$ cat config.mk
export PLATFORM = asap7
export DESIGN_NAME = pq_sr_param
export DESIGN_NICKNAME = d
export VERILOG_FILES = /design/src/rtl/pq_pkg.sv /design/src/rtl/pq_sr_cell.sv /design/src/rtl/pq_sr_param.sv
export SDC_FILE = /design/constraint.sdc
export NUM_CORES = 1
export LEC_CHECK = 0
export ABC_AREA = 1
export BUFFER_PORTS_ARGS = -buffer_cell BUFx2_ASAP7_75t_R
export CORE_MARGIN = 1.2
export CORE_UTILIZATION = 45
export CORNER = WC
export DETAILED_ROUTE_END_ITERATION = 16
export PLACE_DENSITY = 0.69
export SYNTH_ARGS = -nofsm -noshare
export SYNTH_HDL_FRONTEND = slang
export SYNTH_SLANG_ARGS = --single-unit
$ cat constraint.sdc
# times in ps, capacitances in fF
create_clock -name clk -period 810 [get_ports clk]
set_clock_uncertainty 10 [all_clocks]
set_input_delay 0 -clock clk [delete_from_list [all_inputs] [get_ports clk]]
set_output_delay 0 -clock clk [all_outputs]
set_load 5 [all_outputs]
$ cat src/rtl/pq_pkg.sv
// Shared priority-queue types and the width-generic key comparison.
package pq_pkg;
  typedef enum logic {MIN_PQ = 1'b0, MAX_PQ = 1'b1} pq_type_t;

  localparam logic CELL_EMPTY_VALID = 1'b0;

  // "a beats b": strict, so equal keys never overtake one another.
  function automatic logic cmp_key_gt(pq_type_t t, logic [63:0] a, logic [63:0] b);
    return (t == MAX_PQ) ? (a > b) : (a < b);
  endfunction
endpackage

$ cat src/rtl/pq_sr_cell.sv
// One storage position of the shift-register priority queue.
module pq_sr_cell
  import pq_pkg::*;
#(
  parameter int       KEY_WIDTH = 4,
  parameter int       VAL_WIDTH = 4,
  parameter pq_type_t PQ_TYPE   = MAX_PQ,
  localparam int      KVW       = KEY_WIDTH + VAL_WIDTH
) (
  input  logic           clk,
  input  logic           rst,
  input  logic           op_enq,
  input  logic           op_deq,
  input  logic           op_rep,
  input  logic           op_flush,
  input  logic [KVW-1:0] kv_in,
  input  logic           prev_v,
  input  logic [KVW-1:0] prev_kv,
  input  logic           next_v,
  input  logic [KVW-1:0] next_kv,
  input  logic           ins_prev,
  output logic           ins,
  output logic           q_v,
  output logic [KVW-1:0] q_kv
);
  logic [KEY_WIDTH-1:0] new_key, own_key, next_key;

  assign new_key  = kv_in[KVW-1:VAL_WIDTH];
  assign own_key  = q_kv[KVW-1:VAL_WIDTH];
  assign next_key = next_kv[KVW-1:VAL_WIDTH];

  // On replace the head is leaving, so compare against the shifted view.
  always_comb begin
    ins = 1'b0;
    if (op_rep)
      ins = !next_v || cmp_key_gt(PQ_TYPE, 64'(new_key), 64'(next_key));
    else
      ins = !q_v || cmp_key_gt(PQ_TYPE, 64'(new_key), 64'(own_key));
  end

  always_ff @(posedge clk or posedge rst) begin
    if (rst) begin
      q_v  <= CELL_EMPTY_VALID;
      q_kv <= '0;
    end else if (op_flush) begin
      q_v  <= CELL_EMPTY_VALID;
      q_kv <= '0;
    end else if (op_enq) begin
      if (ins && !ins_prev) begin
        q_v  <= 1'b1;
        q_kv <= kv_in;
      end else if (ins_prev) begin
        q_v  <= prev_v;
        q_kv <= prev_kv;
      end
    end else if (op_deq) begin
      q_v  <= next_v;
      q_kv <= next_kv;
    end else if (op_rep) begin
      if (ins && !ins_prev) begin
        q_v  <= 1'b1;
        q_kv <= kv_in;
      end else if (!ins) begin
        q_v  <= next_v;
        q_kv <= next_kv;
      end
    end
  end
endmodule

$ cat src/rtl/pq_sr_param.sv
// Parametrised shift-register priority queue: op decode, occupancy, flags, head mapping.
module pq_sr_param
  import pq_pkg::*;
#(
  parameter int       KEY_WIDTH = 4,
  parameter int       VAL_WIDTH = 4,
  parameter int       CAPACITY  = 15,
  parameter pq_type_t PQ_TYPE   = MAX_PQ,
  parameter int       CNT_WIDTH = $clog2(CAPACITY + 1)
) (
  input  logic                           clk,
  input  logic                           rst,
  input  logic                           enq,
  input  logic [KEY_WIDTH+VAL_WIDTH-1:0] kv_in,
  input  logic                           deq,
  input  logic                           flush,
  output logic [KEY_WIDTH+VAL_WIDTH-1:0] kv_out,
  output logic                           out_valid,
  output logic [CNT_WIDTH-1:0]           count,
  output logic                           full,
  output logic                           empty,
  output logic                           ovf,
  output logic                           unf
);
  localparam int KVW = KEY_WIDTH + VAL_WIDTH;

  // Index i+1 holds cell i; both ends are permanently empty neighbours.
  logic           cv  [0:CAPACITY+1];
  logic [KVW-1:0] ckv [0:CAPACITY+1];
  logic           ins_c [0:CAPACITY];

  logic op_enq, op_deq, op_rep, ovf_nxt, unf_nxt;

  assign cv[0]           = CELL_EMPTY_VALID;
  assign ckv[0]          = '0;
  assign cv[CAPACITY+1]  = CELL_EMPTY_VALID;
  assign ckv[CAPACITY+1] = '0;
  assign ins_c[0]        = 1'b0;

  assign full  = (count == CNT_WIDTH'(CAPACITY));
  assign empty = (count == '0);

  // enq+deq on an empty queue degrades to a plain insert.
  always_comb begin
    op_enq  = !flush && enq && ((!deq && !full) || (deq && empty));
    op_deq  = !flush && deq && !enq && !empty;
    op_rep  = !flush && enq && deq && !empty;
    ovf_nxt = !flush && enq && !deq && full;
    unf_nxt = !flush && deq && empty;
  end

  for (genvar i = 0; i < CAPACITY; i++) begin : g_cell
    pq_sr_cell #(
      .KEY_WIDTH(KEY_WIDTH),
      .VAL_WIDTH(VAL_WIDTH),
      .PQ_TYPE  (PQ_TYPE)
    ) u_cell (
      .clk     (clk),
      .rst     (rst),
      .op_enq  (op_enq),
      .op_deq  (op_deq),
      .op_rep  (op_rep),
      .op_flush(flush),
      .kv_in   (kv_in),
      .prev_v  (cv[i]),
      .prev_kv (ckv[i]),
      .next_v  (cv[i+2]),
      .next_kv (ckv[i+2]),
      .ins_prev(ins_c[i]),
      .ins     (ins_c[i+1]),
      .q_v     (cv[i+1]),
      .q_kv    (ckv[i+1])
    );
  end

  assign kv_out    = ckv[1];
  assign out_valid = cv[1];

  always_ff @(posedge clk or posedge rst) begin
    if (rst) begin
      count <= '0;
      ovf   <= 1'b0;
      unf   <= 1'b0;
    end else begin
      ovf <= ovf_nxt;
      unf <= unf_nxt;
      if (flush)       count <= '0;
      else if (op_enq) count <= count + 1'b1;
      else if (op_deq) count <= count - 1'b1;
    end
  end
endmodule

$ cat asap7_excerpts/config.mk
# From asap7/config.mk (excerpt)
# A value set with ?= is a default, which the design's own settings replace.
export DONT_USE_CELLS          = *x1p*_ASAP7* *xp*_ASAP7*
export DONT_USE_CELLS          += SDF* ICG*
export IO_PLACER_H             ?= M4
export IO_PLACER_V             ?= M5
export PLACE_DENSITY ?= 0.60
export MIN_ROUTING_LAYER       ?= M2
export MIN_CLK_ROUTING_LAYER   ?= M4
export MAX_ROUTING_LAYER       ?= M7
$ cat asap7_excerpts/tech.lef
# From asap7/lef/asap7_tech_1x_201209.lef (excerpt)
LAYER M1
  TYPE ROUTING ;
  DIRECTION VERTICAL ;
  PITCH 0.036 ;
  WIDTH 0.018 ;
END M1
LAYER M2
  TYPE ROUTING ;
  DIRECTION HORIZONTAL ;
  WIDTH 0.018 ;
  PITCH 0.045 0.036 ;
END M2
LAYER M3
  TYPE ROUTING ;
  DIRECTION VERTICAL ;
  PITCH 0.036 ;
  WIDTH 0.018 ;
END M3
LAYER M4
  TYPE ROUTING ;
  DIRECTION HORIZONTAL ;
  PITCH 0.048 ;
  WIDTH 0.024 ;
END M4
LAYER M5
  TYPE ROUTING ;
  DIRECTION VERTICAL ;
  PITCH 0.048 ;
  WIDTH 0.024 ;
END M5
LAYER M6
  TYPE ROUTING ;
  DIRECTION HORIZONTAL ;
  PITCH 0.064 ;
  WIDTH 0.032 ;
END M6
LAYER M7
  TYPE ROUTING ;
  DIRECTION VERTICAL ;
  PITCH 0.064 ;
  WIDTH 0.032 ;
  TYPE ROUTING ;
  DIRECTION VERTICAL ;
END M7
# From asap7/lef/asap7sc7p5t_28_R_1x_220121a.lef (excerpt)
SITE asap7sc7p5t
  CLASS CORE ;
  SIZE 0.054 BY 0.270 ;
END asap7sc7p5t
$ cat asap7_excerpts/setRC.tcl
# From asap7/setRC.tcl (excerpt)
# kohm/um and fF/um, for estimates until the routed wires are extracted.
set_layer_rc -layer M2 -resistance 4.62311E-02 -capacitance 1.84542E-01
set_layer_rc -layer M3 -resistance 3.63251E-02 -capacitance 1.53955E-01
set_layer_rc -layer M4 -resistance 2.03083E-02 -capacitance 1.89434E-01
set_layer_rc -layer M5 -resistance 1.93005E-02 -capacitance 1.71593E-01
set_layer_rc -layer M6 -resistance 1.18619E-02 -capacitance 1.76146E-01
set_layer_rc -layer M7 -resistance 1.25311E-02 -capacitance 1.47030E-01
set_wire_rc -signal -resistance 3.23151E-02 -capacitance 1.73323E-01
set_wire_rc -clock -resistance 5.13971E-02 -capacitance 1.44549E-01
$ cat asap7_excerpts/cells.lib
/* An excerpt, not the whole library; the values are those that the flow read. Cells: for some kinds
   of gate, the type with the most instances after synthesis of run 1. It also covers part of the
   worst setup path after layout of run 1. Some of that path's arcs have their delay table, in full.
   All files have the units and conditions of the first. Everything else is left out. */
/* asap7/lib/NLDM/asap7sc7p5t_AO_RVT_SS_nldm_211120.lib.gz */
library (asap7sc7p5t_AO_RVT_SS_nldm_211120) {
  delay_model : table_lookup;
  capacitive_load_unit (1,ff);
  leakage_power_unit : "1pW";
  time_unit : "1ps";
  voltage_unit : "1V";
  input_threshold_pct_fall : 50;
  input_threshold_pct_rise : 50;
  nom_temperature : 100;
  nom_voltage : 0.63;
  output_threshold_pct_fall : 50;
  output_threshold_pct_rise : 50;
  slew_lower_threshold_pct_fall : 10;
  slew_lower_threshold_pct_rise : 10;
  slew_upper_threshold_pct_fall : 90;
  slew_upper_threshold_pct_rise : 90;
  operating_conditions (PVT_0P63V_100C) {
    process : 1;
    temperature : 100;
    voltage : 0.63;
  }
  lu_table_template (delay_template_7x7_x1) {
    variable_1 : input_net_transition;
    variable_2 : total_output_net_capacitance;
  }
  cell (AOI21x1_ASAP7_75t_R) {
    area : 0.11664;
    leakage_power () {
      value : 1808.77;
    }
    pin (Y) {
      direction : output;
      function : "(!A1 * !B) + (!A2 * !B)";
      timing () {
        related_pin : "A2";
        timing_sense : negative_unate;
        timing_type : combinational;
        cell_fall (delay_template_7x7_x1) {
          index_1 ("5, 10, 20, 40, 80, 160, 320");
          index_2 ("0.36, 0.72, 1.44, 2.88, 5.76, 11.52, 23.04");
          values ( \
            "9.17228, 10.7989, 14.006, 20.3367, 32.9258, 58.0341, 108.189", \
            "10.5141, 12.1533, 15.3691, 21.7282, 34.3128, 59.4333, 109.574", \
            "12.8582, 14.7071, 18.0327, 24.4116, 37.0325, 62.1217, 112.219", \
            "16.4604, 18.6395, 22.541, 29.6529, 42.3561, 67.3066, 117.723", \
            "21.5378, 24.4208, 29.4276, 37.9724, 52.5828, 78.2096, 128.611", \
            "28.1903, 32.1549, 38.9554, 50.2978, 68.5591, 98.1396, 150.36", \
            "37.0893, 42.5144, 51.7831, 67.3349, 91.6053, 128.979, 189.995" \
          );
        }
      }
    }
    pin (A1) {
      direction : input;
      capacitance : 1.02945;
    }
    pin (A2) {
      direction : input;
      capacitance : 0.885352;
    }
    pin (B) {
      direction : input;
      capacitance : 1.06635;
    }
  }
}
/* asap7/lib/NLDM/asap7sc7p5t_SEQ_RVT_SS_nldm_220123.lib */
library (asap7sc7p5t_SEQ_RVT_SS_nldm_220123) {
  lu_table_template (delay_template_7x7) {
    variable_1 : input_net_transition;
    variable_2 : total_output_net_capacitance;
  }
  cell (DFFASRHQNx1_ASAP7_75t_R) {
    area : 0.37908;
    pin (QN) {
      direction : output;
      function : "IQN";
      timing () {
        related_pin : "CLK";
        timing_sense : non_unate;
        timing_type : rising_edge;
        cell_fall (delay_template_7x7) {
          index_1 ("5, 10, 20, 40, 80, 160, 320");
          index_2 ("0.72, 1.44, 2.88, 5.76, 11.52, 23.04, 46.08");
          values ( \
            "80.3453, 89.6984, 103.894, 124.444, 157.11, 215.258, 327.35", \
            "82.1774, 91.5516, 105.75, 126.286, 158.988, 217.08, 329.112", \
            "85.879, 95.2297, 109.433, 129.978, 162.66, 220.817, 332.963", \
            "92.7843, 102.134, 116.347, 136.878, 169.595, 227.733, 339.94", \
            "103.8, 113.186, 127.4, 147.952, 180.674, 238.76, 350.848", \
            "119.48, 128.851, 143.06, 163.615, 196.357, 254.443, 366.515", \
            "141.763, 151.05, 165.217, 185.76, 218.484, 276.574, 388.898" \
          );
        }
      }
    }
    pin (CLK) {
      direction : input;
      capacitance : 0.433982;
    }
    pin (D) {
      direction : input;
      capacitance : 0.527811;
    }
    pin (RESETN) {
      direction : input;
      capacitance : 0.704025;
    }
    pin (SETN) {
      direction : input;
      capacitance : 1.02641;
    }
    ff (IQN,IQNN) {
      clear : "!SETN";
      clocked_on : "CLK";
      next_state : "!D";
      preset : "!RESETN";
    }
  }
}
/* asap7/lib/NLDM/asap7sc7p5t_SIMPLE_RVT_SS_nldm_211120.lib.gz */
library (asap7sc7p5t_SIMPLE_RVT_SS_nldm_211120) {
  cell (NAND2x1_ASAP7_75t_R) {
    area : 0.08748;
    leakage_power () {
      value : 1019.9;
    }
    pin (Y) {
      direction : output;
      function : "(!A) + (!B)";
    }
    pin (A) {
      direction : input;
      capacitance : 0.924899;
    }
    pin (B) {
      direction : input;
      capacitance : 0.924444;
    }
  }
  cell (NOR2x1_ASAP7_75t_R) {
    area : 0.08748;
    leakage_power () {
      value : 1352.53;
    }
    pin (Y) {
      direction : output;
      function : "(!A * !B)";
    }
    pin (A) {
      direction : input;
      capacitance : 0.940205;
    }
    pin (B) {
      direction : input;
      capacitance : 0.955654;
    }
  }
}
* Cells and area after synthesis of run 1, for the excerpt's cell types
Cells by type:
- NAND2x1 | number 395, area 34.555 µm²
- AOI21x1 | number 344, area 40.124 µm²
- NOR2x1 | number 310, area 27.119 µm²
- DFFASRHQNx1 | number 141, area 53.450 µm²
- types not in the excerpt (31) | number 895, area 84.404 µm²
- total | number 2085, area 239.651 µm²

* Slew, load and delay along the final worst setup path of run 1
Extracted parasitics: loads include the wires, and delays are computed at the effective capacitance, not at the whole load.
Launch: path type reg-to-reg, launch clock arrival 118.6 ps
Arcs:
- DFFASRHQNx1 | arc CLK -> QN, edges rise -> fall, wire delay to the input 0.0 ps, input slew 17.9 ps, fanout 5, load 4.17 fF, arc delay 117.7 ps
- NAND2x1 | arc A -> Y, edges fall -> rise, wire delay to the input 0.2 ps, input slew 74.8 ps, fanout 1, load 2.00 fF, arc delay 47.1 ps
- NOR2x2 | arc B -> Y, edges rise -> fall, wire delay to the input 0.2 ps, input slew 52.7 ps, fanout 7, load 8.25 fF, arc delay 43.6 ps
- INVx3 | arc A -> Y, edges fall -> rise, wire delay to the input 2.0 ps, input slew 57.0 ps, fanout 2, load 2.58 fF, arc delay 23.7 ps
- NAND2x2 | arc B -> Y, edges rise -> fall, wire delay to the input 0.2 ps, input slew 28.2 ps, fanout 7, load 7.58 fF, arc delay 30.2 ps
- BUFx3 | arc A -> Y, edges fall -> fall, wire delay to the input 0.2 ps, input slew 45.8 ps, fanout 11, load 16.24 fF, arc delay 62.4 ps
- NAND3x1 | arc B -> Y, edges fall -> rise, wire delay to the input 6.6 ps, input slew 69.4 ps, fanout 9, load 9.05 fF, arc delay 94.5 ps
- NAND2x1 | arc B -> Y, edges rise -> fall, wire delay to the input 1.4 ps, input slew 152.4 ps, fanout 5, load 4.45 fF, arc delay 63.7 ps
- INVx2 | arc A -> Y, edges fall -> rise, wire delay to the input 0.2 ps, input slew 80.6 ps, fanout 13, load 11.58 fF, arc delay 69.7 ps
- AOI21x1 | arc A2 -> Y, edges rise -> fall, wire delay to the input 1.1 ps, input slew 97.7 ps, fanout 2, load 1.39 fF, arc delay 31.2 ps
- INVx1 | arc A -> Y, edges fall -> rise, wire delay to the input 0.1 ps, input slew 52.9 ps, fanout 7, load 7.44 fF, arc delay 70.7 ps
- OAI21x1 | arc A2 -> Y, edges rise -> fall, wire delay to the input 0.6 ps, input slew 117.1 ps, fanout 1, load 0.94 fF, arc delay 29.9 ps
- OAI21x1 | arc A2 -> Y, edges fall -> rise, wire delay to the input 0.1 ps, input slew 32.8 ps, fanout 1, load 1.02 fF, arc delay 23.6 ps
- NAND2x1 | arc B -> Y, edges rise -> fall, wire delay to the input 0.1 ps, input slew 29.2 ps, fanout 1, load 0.81 fF, arc delay 16.0 ps
At the end point: arrival time 855.6 ps, data required time 907.6 ps, setup slack 52.0 ps

==> Implementation_results.wiki, run 1 <==
{| class="wikitable"
! Metric !! Value
|-
| Kind of start point of the critical path || flip-flop
|-
| Sink count of the clock tree || 141
|-
| Clock root cell || BUFx8_ASAP7_75t_R
|-
| TritonCTS clock tree || built
|-
| Category of the worst setup path capture point || flip-flop
|-
| Max Cap Viol || 0
|-
| Category of the most critical setup path || flip-flop to flip-flop
|-
| Distinct cell type count of the synthesized netlist || 35
|-
| Largest net degree at the start of global routing || 75
|-
| Clock slew at reported path FFs || 18 ps
|-
| Critical Path Fanout Max || 13
|-
| Beginning of the critical path || count[3]
|-
| Std-Cell Core Area || 521.7 um^2
|-
| Die X-Extent || 25.48 um
|-
| Overall overflow remaining after global route || 0
|-
| First-pass GRT wire length || 9.155 mm
|-
| Cell chain of the critical path || NAND2x1, NOR2x2, INVx3, NAND2x2, BUFx3, NAND3x1, NAND2x1, INVx2, AOI21x1, INVx1, OAI21x1, OAI21x1, NAND2x1
|-
| Comb power frac || 0.590
|-
| P_leak || 2847 nW
|-
| Clock Tree Buf Depth || 2
|-
| Number of fill cells in the layout || 2,708
|-
| Placement row count || 84
|-
| Syn avg cell area || 0.1149 um^2
|-
| Fraction of power spent switching nets || 0.5091
|-
| P_int || 0.0005525 W
|-
| Avg Vias per Cell || 7.809
|-
| Startpoint of the most critical register-to-register path || count[3]
|-
| Wirelength, routed || 5.854 mm
|-
| Count of pins over their slew limit || 0
|-
| Net Switching || 0.0005760 W
|-
| Worst vdd ir || 2163 uV
|-
| Transition time at the pin with the least slew margin || 248.7 ps
|-
| Vias in the first global route || 16,795
|-
| Starting Density || 0.4593
|-
| Post-Route Hold Slack || 8.555 ps
|-
| Weighted congestion reported at the end of routability-driven placement || 0.5911
|-
| Sum of net half-perimeters after detailed placement || 4.295 mm
|-
| Number of top-level design ports || 30
|-
| Sequential fraction of design power || 0.221
|-
| Maximum level of the CTS H-tree || 4
|-
| Critical path buffers and inverters || 4
|-
| Number of routed nets with antenna violations || 0
|-
| Global router's overall resource usage || 0.1114
|-
| Most common cell after layout, fill and taps aside || NAND2x1_ASAP7_75t_R
|-
| Count of endpoints failing hold in the final timing report || 0
|-
| Area added between synthesis and finish || 5.835%
|-
| Data arrival time at the worst-slack endpoint || 856 ps
|-
| Cell area power density || 4461 mW/mm^2
|-
| CP top delay family || simple AND/OR/NAND/NOR gates
|-
| Shortest period the worst path allows || 758.0 ps
|-
| TritonCTS buffer count || 17
|-
| Post-synthesis register bit count || 141
|-
| Setup bufs post-CTS || 0
|-
| Post-route fraction of the period consumed by the critical path || 0.9358
|-
| Share of post-route cells with drive strength above 1 || 0.1180
|-
| Final core utilization || 0.4861
|-
| Post-Synthesis Cell Area || 239.7 um^2
|-
| Sequential cell area in the final layout || 53.45 um^2
|-
| Total number of vias || 18,578
|-
| DRC Markers || 0
|-
| Post-route standard cell area excluding fillers || 253.6 um^2
|-
| Sequential area share after synthesis || 0.2230
|-
| Required time worst endpoint || 908 ps
|-
| Die Y-Extent || 25.48 um
|-
| Port-buffer cells || 29
|-
| Routed wirelength normalized by instance count || 2.461 um
|-
| Cell seen most often among critical-path stages || NAND2x1_ASAP7_75t_R
|-
| Classification of the worst-slack hold path || input port to flip-flop
|-
| Max Clk Rate || 1319 MHz
|-
| Setup repair after global routing missed its margin || false
|-
| Die area || 649.1 um^2
|-
| Critical Path Max Stage Delay || 118 ps
|-
| Slowest-stage cell, CP || DFFASRHQNx1_ASAP7_75t_R
|-
| Iteration-0 DRC Markers || 276
|-
| Final-report setup violation count || 0
|-
| Commonest cells after routing, fill and taps aside || 395 x NAND2x1_ASAP7_75t_R, 344 x AOI21x1_ASAP7_75t_R, 310 x NOR2x1_ASAP7_75t_R
|-
| Start point of the worst min-delay path || kv_in[4]
|-
| Final-layout setup total negative slack || 0 ps
|-
| Area of the multi-input gates || 165.8 um^2
|-
| Status || finished clean
|-
| Clock share of power || 0.188
|-
| Synthesis Warnings || 1
|-
| Slew HR || 0.2227
|-
| Number of optimization iterations in the first detailed-route pass || 4
|-
| Gate count after technology mapping || 2,085
|-
| Number of nets in the layout || 2,214
|-
| Clock latency of the later-clocked register in the worst-skew pair || 121 ps
|-
| Dpl cell area || 244.7 um^2
|-
| N_diodes || 0
|}
## state kept, by name, summed over array words and instances (netlist names)
name	flops
g_cell.u_cell.q_kv	120
g_cell.u_cell.q_v	15
count	4
ovf	1
unf	1
## layer usage
layer	up-vias	track usage	routed length, um
M1	6894	-	-
M2	10472	0.2732	2254
M3	1137	0.2197	2868
M4	67	0.02972	641
M5	6	0.01952	86
M6	2	0	1
M7	-	0.0002594	1
## cells in the mapped netlist, drive strengths merged
cell type  number  area (um^2)
NAND3          21        3.893
OAI21         245        28.58
DFFASRHQN     141        53.45
AOI22          16        2.333
AND2           59        5.161
TIEHI           1      0.04374
AO21           74        6.474
OR2             2       0.1750
INV           190        8.471
AND3            8       0.6998
AO22            1       0.1312
NOR2          320        28.58
OR4             2       0.2041
AO32            1       0.1166
FA              1       0.2041
OAI22          34        4.957
BUF           139        11.84
NAND2         413        37.18
AOI21         344        40.12
NOR3            1       0.1604
XOR2            1       0.1604
OR3            36        3.149
OA21           31        3.164
AND4            4       0.4082
## path summary, 6_finish.rpt
path | endpoint | slack [ps] | depth (start not counted)
max | g_cell[11].u_cell.q_kv[0] | 52 | 13
min | g_cell[1].u_cell.q_kv[4] | 9 | 5
max reg2reg | g_cell[11].u_cell.q_kv[0] | 52 | 13
min reg2reg | g_cell[14].u_cell.q_v | 74 | 1
max in group asynchronous | g_cell[14].u_cell.q_kv[2] | 643 | 7
min in group asynchronous | g_cell[1].u_cell.q_kv[4] | 28 | 7
## timing repair
| action | 4_1_cts | 5_1_grt |
|---|---|---|
| hold buffers | 24 | 0 |
| endpoints found under the setup margin | 0 | 0 |
| hold endpoints to repair | 77 | 0 |
## worst register-to-register path, stage by stage (launching register included)
cell and delay [ps]:
DFFASRHQNx1_ASAP7_75t_R 118, NAND2x1_ASAP7_75t_R 47, NOR2x2_ASAP7_75t_R 44, INVx3_ASAP7_75t_R 26, NAND2x2_ASAP7_75t_R 30, BUFx3_ASAP7_75t_R 63, NAND3x1_ASAP7_75t_R 101, NAND2x1_ASAP7_75t_R 65
INVx2_ASAP7_75t_R 70, AOI21x1_ASAP7_75t_R 32, INVx1_ASAP7_75t_R 71, OAI21x1_ASAP7_75t_R 31, OAI21x1_ASAP7_75t_R 24, NAND2x1_ASAP7_75t_R 16
## power groups by stage
stage | Combinational (W) | Clock, W | Sequential, W
2_1_floorplan | 0.000608 | 0 | 0.000237
3_3_place_gp | 0.000655 | 0 | 0.000251
3_5_place_dp | 0.000661 | 0 | 0.000251
4_1_cts | 0.000665 | 0.000215 | 0.000250
5_1_grt | 0.000699 | 0.000222 | 0.000254
6_report | 0.000668 | 0.000213 | 0.000250
## cell families after synthesis
logic type / share of synthesized area
adders and majority gates: 0.0008517
other: 0.0001825
DFF: 0.2230
buffers and inverters: 0.08475
xor gates and xnor gates: 0.0006692
and+or+nand+nor: 0.3322
AOI/OAI and AO/OA: 0.3583
## per-stage QoR
stage          setup WS [ps]  power [W]  instances
2_1_floorplan          106.2  0.0008448       2225
3_3_place_gp           85.90  0.0009058       2325
3_5_place_dp           67.00  0.0009123       2325
4_1_cts                59.24   0.001129       2379
5_1_grt                25.16   0.001175       2379
6_report               52.01   0.001131       2379
## layout make-up
cell class                 count  share of cell area
tap                          168             0.01931
inverter                     190             0.03392
clock buffer                  26             0.02667
clock inverter                 4            0.001150
sequential                   141              0.2107
timing repair buffer          95             0.03001
tie                          141             0.02432
multi-input combinational   1614              0.6539
Power figures use the tool's default switching activity.
==> run 2, diff against run 1 <==
CTS_BUF_LIST = BUFx2_ASAP7_75t_R BUFx4_ASAP7_75t_R BUFx8_ASAP7_75t_R   (was default)
==> run 2 against run 1 <==
Register-to-register slack better by 5 ps. Non-clock buffer count down 7. Die area stayed put. Worst hold slack worse by 3.2 ps. Cell area shrank 1.3%. Clock power shrank 36%. Sequential power about the same. Fmax up 0.66%. First-iteration DRC count grew 9.1%. Critical path depth did not move. Sequential share of layout area is 0.28 points higher. Critical path type unchanged. Critical endpoint is now g_cell[11].u_cell.q_kv[5].
==> Implementation_results.wiki, run 2 (synthesized netlist as in run 1, its figures left out) <==
{| class="wikitable"
! Metric !! Value
|-
| Slew HR || 0.2270 (+0.004334)
|-
| Die Y-Extent || 25.48 um (unchanged)
|-
| Post-route fraction of the period consumed by the critical path || 0.9296 (-0.006162)
|-
| Overall overflow remaining after global route || 0 (unchanged)
|-
| Required time worst endpoint || 890 ps (-18 ps)
|-
| Final-layout setup total negative slack || 0 ps (unchanged)
|-
| Final cell count without fillers || 2,372 (-0.29%)
|-
| Max Clk Rate || 1328 MHz (+0.66%)
|-
| Number of optimization iterations in the first detailed-route pass || 6 (+2)
|-
| Port-buffer cells || 29 (unchanged)
|-
| P_int || 0.0004848 W (-12%)
|-
| Transition time at the pin with the least slew margin || 247.4 ps (-1.387 ps)
|-
| P_leak || 2769 nW (-2.8%)
|-
| Category of the most critical setup path || flip-flop to flip-flop
|-
| Worst vdd ir || 2126 uV (-1.7%)
|-
| Cell chain of the critical path || NAND2x1, NOR2x2, INVx3, NAND2x2, BUFx3, NAND3x1, NAND2x1, INVx2, AOI21x1, INVx1, OAI21x1, OAI21x1, NAND2x1
|-
| Total number of vias || 18,701 (+0.66%)
|-
| N_diodes || 0 (unchanged)
|-
| CP top delay family || simple AND/OR/NAND/NOR gates
|-
| Sink count of the clock tree || 141 (unchanged)
|-
| Avg Vias per Cell || 7.884 (+0.96%)
|-
| Commonest cells after routing, fill and taps aside || 395 x NAND2x1_ASAP7_75t_R, 344 x AOI21x1_ASAP7_75t_R, 310 x NOR2x1_ASAP7_75t_R
|-
| Clock share of power || 0.130 (-0.058)
|-
| Most common cell after layout, fill and taps aside || NAND2x1_ASAP7_75t_R
|-
| Cell area power density || 4207 mW/mm^2 (-5.7%)
|-
| Count of pins over their slew limit || 0 (unchanged)
|-
| Share of post-route cells with drive strength above 1 || 0.1152 (-0.002801)
|-
| Critical Path Max Stage Delay || 119 ps (about the same)
|-
| Final-report setup violation count || 0 (unchanged)
|-
| Count of endpoints failing hold in the final timing report || 0 (unchanged)
|-
| Die X-Extent || 25.48 um (unchanged)
|-
| Net Switching || 0.0005656 W (-1.8%)
|-
| Shortest period the worst path allows || 753.0 ps (-4.992 ps)
|-
| Number of routed nets with antenna violations || 0 (unchanged)
|-
| Classification of the worst-slack hold path || input port to flip-flop
|-
| Maximum level of the CTS H-tree || 4 (unchanged)
|-
| Data arrival time at the worst-slack endpoint || 833 ps (-23 ps)
|-
| Cell seen most often among critical-path stages || NAND2x1_ASAP7_75t_R
|-
| Comb power frac || 0.633 (+0.043)
|-
| Kind of start point of the critical path || flip-flop
|-
| Placement row count || 84 (unchanged)
|-
| Setup repair after global routing missed its margin || false
|-
| Clock slew at reported path FFs || 24 ps (+6 ps)
|-
| Fraction of power spent switching nets || 0.5371 (+0.02792)
|-
| Clock latency of the later-clocked register in the worst-skew pair || 101 ps (-20 ps)
|-
| Weighted congestion reported at the end of routability-driven placement || 0.5911 (unchanged)
|-
| Number of nets in the layout || 2,207 (-0.32%)
|-
| Max Cap Viol || 0 (unchanged)
|-
| Iteration-0 DRC Markers || 301 (+9.1%)
|-
| Registers with the most flip-flops || g_cell.u_cell.q_kv: 120 flops, g_cell.u_cell.q_v: 15 flops, count: 4 flops
|-
| DRC Markers || 0 (unchanged)
|-
| Critical path buffers and inverters || 4 (unchanged)
|-
| Sequential fraction of design power || 0.237 (+0.016)
|-
| Placed Cells incl. Taps || 2,325 (unchanged)
|-
| Clock root cell || BUFx8_ASAP7_75t_R
|-
| Sum of net half-perimeters after detailed placement || 4.295 mm (unchanged)
|-
| TritonCTS buffer count || 17 (unchanged)
|-
| Area of the multi-input gates || 165.8 um^2 (unchanged)
|-
| Worst reg2reg setup slack || 57 ps (+5 ps)
|-
| Clock Tree Buf Depth || 2 (unchanged)
|-
| Std-Cell Core Area || 521.7 um^2 (unchanged)
|-
| Slowest-stage cell, CP || DFFASRHQNx1_ASAP7_75t_R
|-
| Register with the highest flop count || g_cell.u_cell.q_kv
|-
| Critical Path Fanout Max || 13 (unchanged)
|-
| First-pass GRT wire length || 9.107 mm (-0.52%)
|-
| Category of the worst setup path capture point || flip-flop
|-
| Vias in the first global route || 16,720 (-0.45%)
|-
| Number of flip-flops in the largest register || 120 (unchanged)
|-
| Area added between synthesis and finish || 4.466%
|-
| Number of top-level design ports || 30 (unchanged)
|-
| Status || finished clean
|-
| Number of fill cells in the layout || 2,732 (+0.89%)
|-
| Sequential cell area in the final layout || 53.45 um^2 (unchanged)
|-
| TritonCTS clock tree || built
|-
| Wirelength, routed || 5.826 mm (-0.48%)
|-
| Die area || 649.1 um^2 (unchanged)
|-
| Starting Density || 0.4593 (unchanged)
|-
| Routed wirelength normalized by instance count || 2.456 um (-0.18%)
|-
| Largest net degree at the start of global routing || 75 (unchanged)
|-
| Global router's overall resource usage || 0.1108 (-0.0006205)
|}
## run 2: cell types whose count changed in the layout (fill, tap and decap cells not counted)
cell / change
INVx2_ASAP7_75t_R: +3
BUFx2_ASAP7_75t_R: -7
BUFx16f_ASAP7_75t_R: -16
BUFx8_ASAP7_75t_R: +16
BUFx10_ASAP7_75t_R: -3
## run 2: worst paths after layout
kind / end / depth (start not counted) / from
worst max-delay path: g_cell[11].u_cell.q_kv[5] / 13 / count[3]
worst min-delay path: g_cell[13].u_cell.q_kv[3] / 5 / kv_in[3]
worst max register to register: g_cell[11].u_cell.q_kv[5] / 13 / count[3]
worst min register to register: g_cell[14].u_cell.q_v / 1 / g_cell[14].u_cell.q_v
max in group asynchronous: g_cell[7].u_cell.q_kv[1] / 6 / rst
min in group asynchronous: g_cell[1].u_cell.q_kv[4] / 6 / rst
## run 2: per-layer routing
metal / vias up / global-route usage / routed length, um
M7: - / 0.0002594 / 0
M6: 0 / 0 / 0
M5: 2 / 0.01977 / 89
M4: 74 / 0.02966 / 641
M3: 1206 / 0.2171 / 2826
M2: 10539 / 0.2730 / 2269
M1: 6880 / - / -
## run 2: area by class of cell
type / instances / area share
multi-input combinational: 1614 / 0.6625
clock buffer: 23 / 0.01526
inverter: 190 / 0.03436
tap: 168 / 0.01957
sequential: 141 / 0.2135
timing repair buffer: 88 / 0.02836
tie: 141 / 0.02463
clock inverter: 7 / 0.001864
## run 2: worst min-delay path: stages
cell and delay, ps:
BUFx2_ASAP7_75t_R 57, AOI21x1_ASAP7_75t_R 28, AOI21x1_ASAP7_75t_R 20, OAI21x1_ASAP7_75t_R 17, NAND2x1_ASAP7_75t_R 13
## run 2: repair_timing
action                    in CTS  in global routing
hold buffers                  15                  2
setup buffers                  0                  0
hold endpoints to repair      54                  2
## run 2: power groups by stage
stage	sequential, W	clock (W)	combinational, W
finish	0.000250	0.000136	0.000667
global route	0.000253	0.000143	0.000698
CTS	0.000249	0.000137	0.000663
detailed placement	0.000251	0	0.000661
global placement	0.000251	0	0.000655
floorplan	0.000237	0	0.000608
## run 2: per-stage QoR
stage	hold WS (ps)	cell area [um^2]	util	setup WS, ps	power, W
floorplan	-8.315	245.8	-	106.2	0.0008448
detailed placement	30.88	244.7	0.4691	67.00	0.0009123
global placement	31.14	244.7	0.4691	85.90	0.0009058
CTS	0.1590	250.2	0.4796	61.04	0.001050
finish	5.376	250.4	0.4799	57.00	0.001053
global route	2.445	250.4	0.4799	26.62	0.001095
==> run 3, diff against run 2 <==
CORE_UTILIZATION = 52   (was 45)
PLACE_DENSITY = default   (was 0.69)
PLACE_DENSITY_LB_ADDON = 0.12   (was default)
==> run 3 against run 2 <==
Die area is 12% lower. Fmax is 1.3% higher. Clock power hardly changed. Sequential share of layout area hardly changed. Wire length is 0.46% lower.
==> Implementation_results.wiki, run 3 (synthesized netlist as in run 1, its figures left out) <==
{| class="wikitable"
! Metric !! Value
|-
| Post-route standard cell area excluding fillers || 250.9 um^2 (+0.23%)
|-
| TritonCTS clock tree || built
|-
| Number of hold-repair buffers added at the cts stage || 19 (+4)
|-
| Critical Path Fanout Max || 16 (+3)
|-
| Fraction of M4 tracks used by global routing || 0.02033 (-0.009324)
|-
| Worst vdd ir || 2199 uV (+3.4%)
|-
| Busiest grt layer || M2
|-
| Routed wirelength normalized by instance count || 2.446 um (-0.42%)
|-
| Clock root cell || BUFx8_ASAP7_75t_R
|-
| Status || finished clean
|-
| Iteration-0 DRC Markers || 350 (+16%)
|-
| Setup repair after global routing missed its margin || false
|-
| Avg Vias per Cell || 7.685 (-2.5%)
|-
| Area added between synthesis and finish || 4.703%
|-
| Die Y-Extent || 23.87 um (-6.3%)
|-
| Placement row count || 78 (-7.1%)
|-
| Setup bufs post-CTS || 0 (unchanged)
|-
| Maximum level of the CTS H-tree || 4 (unchanged)
|-
| Largest net degree at the start of global routing || 66 (-12%)
|-
| Max Clk Rate || 1345 MHz (+1.3%)
|-
| Final core utilization || 0.5572 (+0.07732)
|-
| Category of the worst setup path capture point || flip-flop
|-
| Placement Setup Slack || 85.59 ps (+18.59 ps)
|-
| Transition time at the pin with the least slew margin || 227.3 ps (-20.04 ps)
|-
| P_leak || 2786 nW (+0.63%)
|-
| Register with the highest flop count || g_cell.u_cell.q_kv
|-
| Share of post-route cells with drive strength above 1 || 0.1196 (+0.004394)
|-
| Shortest period the worst path allows || 743.3 ps (-9.723 ps)
|-
| TritonCTS buffer count || 17 (unchanged)
|-
| Number of routed nets with antenna violations || 0 (unchanged)
|-
| Max Cap Viol || 0 (unchanged)
|-
| GR Util M3 || 0.2689 (+0.05178)
|-
| Power Total || 0.001053 W (about the same)
|-
| N_diodes || 0 (unchanged)
|-
| Die area || 569.6 um^2 (-12%)
|-
| Clock slew at reported path FFs || 26 ps (+2 ps)
|-
| Required time worst endpoint || 864 ps (-26 ps)
|-
| Start point of the worst min-delay path || kv_in[2]
|-
| Number of flip-flops in the largest register || 120 (unchanged)
|-
| Startpoint of the most critical register-to-register path || count[3]
|-
| Starting Density || 0.5321 (+0.07281)
|-
| Clock Tree Buf Depth || 2 (unchanged)
|-
| Count of endpoints failing hold in the final timing report || 0 (unchanged)
|-
| Sum of net half-perimeters after detailed placement || 4.227 mm (-1.6%)
|-
| Data arrival time at the worst-slack endpoint || 797 ps (-36 ps)
|-
| Kind of start point of the critical path || flip-flop
|-
| Die X-Extent || 23.87 um (-6.3%)
|-
| Wirelength, routed || 5.799 mm (-0.46%)
|-
| Overall overflow remaining after global route || 0 (unchanged)
|-
| Final worst-path setup slack || 66.73 ps (+9.723 ps)
|-
| Total number of vias || 18,220 (-2.6%)
|-
| Clock latency of the later-clocked register in the worst-skew pair || 101 ps (about the same)
|-
| Sink count of the clock tree || 141 (unchanged)
|-
| Cell area power density || 4197 mW/mm^2 (-0.23%)
|-
| Count of pins over their slew limit || 0 (unchanged)
|-
| DRC Markers || 0 (unchanged)
|-
| Category of the most critical setup path || flip-flop to flip-flop
|-
| M2 demand-to-capacity share in global routing || 0.3012 (+0.02825)
|-
| Slew HR || 0.2896 (+0.06263)
|-
| Number of nets in the layout || 2,217 (+0.45%)
|-
| Number of optimization iterations in the first detailed-route pass || 4 (-2)
|-
| Most common cell after layout, fill and taps aside || NAND2x1_ASAP7_75t_R
|-
| Registers with the most flip-flops || g_cell.u_cell.q_kv: 120 flops, g_cell.u_cell.q_v: 15 flops, count: 4 flops
|-
| Weighted congestion reported at the end of routability-driven placement || 0.5796 (-1.9%)
|-
| Commonest cells after routing, fill and taps aside || 395 x NAND2x1_ASAP7_75t_R, 344 x AOI21x1_ASAP7_75t_R, 310 x NOR2x1_ASAP7_75t_R
|-
| Number of top-level design ports || 30 (unchanged)
|-
| Classification of the worst-slack hold path || input port to flip-flop
|-
| Std-Cell Core Area || 450.3 um^2 (-14%)
|-
| Final-report setup violation count || 0 (unchanged)
|-
| Dpl cell area || 245.1 um^2 (+0.17%)
|-
| Vias in the first global route || 16,422 (-1.8%)
|-
| Beginning of the critical path || count[3]
|-
| Port-buffer cells || 29 (unchanged)
|-
| Global router's overall resource usage || 0.1270 (+0.01621)
|-
| Final-layout setup total negative slack || 0 ps (unchanged)
|-
| First-pass GRT wire length || 9.127 mm (+0.22%)
|-
| Post-route fraction of the period consumed by the critical path || 0.9176 (-0.01200)
|}
## run 3: cell types whose count changed in the layout (fill, tap and decap cells not counted), sizes merged
cell / delta
BUF: +7
INV: +4
## run 3: area by class of cell
type / count / area (um^2)
clock buffers: 20 / 3.499
clock inverters: 11 / 0.8165
fillers: 2606 / 199.4
inverters: 190 / 8.602
multi-input cells: 1614 / 165.8
flip-flops and latches: 141 / 53.45
well taps: 156 / 4.549
tie cells: 141 / 6.167
repair buffers: 98 / 7.990
## run 3: layer usage
metal,part of all wire,routed length (um)
M7,0,0
M6,0,0
M5,0.015,89
M4,0.079,458
M3,0.52,3003
M2,0.39,2248
## run 3: worst paths after layout
path	end	slack (ps)	cells past startpoint
max in group asynchronous	g_cell[10].u_cell.q_kv[6]	586	7
worst min register to register	g_cell[0].u_cell.q_v	73	1
worst max-delay path	g_cell[8].u_cell.q_kv[4]	67	11
worst max register to register	g_cell[8].u_cell.q_kv[4]	67	11
min in group asynchronous	g_cell[3].u_cell.q_kv[3]	18	6
worst min-delay path	g_cell[0].u_cell.q_kv[2]	6	4
## run 3: worst max-delay path, stage by stage, from the launching register on
cell and delay, ps:
DFFASRHQNx1_ASAP7_75t_R 119, NAND2x1_ASAP7_75t_R 47, NOR2x2_ASAP7_75t_R 44, NOR2x2_ASAP7_75t_R 63, OAI21x1_ASAP7_75t_R 89, NAND2x2_ASAP7_75t_R 81, INVx2_ASAP7_75t_R 29, NAND2x2_ASAP7_75t_R 87
OAI21x1_ASAP7_75t_R 43, AOI21x1_ASAP7_75t_R 27, NOR2x1_ASAP7_75t_R 28, OAI21x1_ASAP7_75t_R 21
## run 3: report_power, final
group | leakage, nW | internal [W] | total (W) | switching [W]
clock | 78.0 | 0.0000693 | 0.000137 | 0.0000679
combinational | 2440 | 0.000225 | 0.000668 | 0.000441
sequential | 268 | 0.000188 | 0.000248 | 0.0000597
## run 3: stage by stage
step,cells,hold WS [ps]
final,2371,5.959
after global routing,2371,2.052
after CTS,2371,1.054
after detailed placement,2321,30.75
after global placement,2321,31.11
after floorplan,2225,-8.315
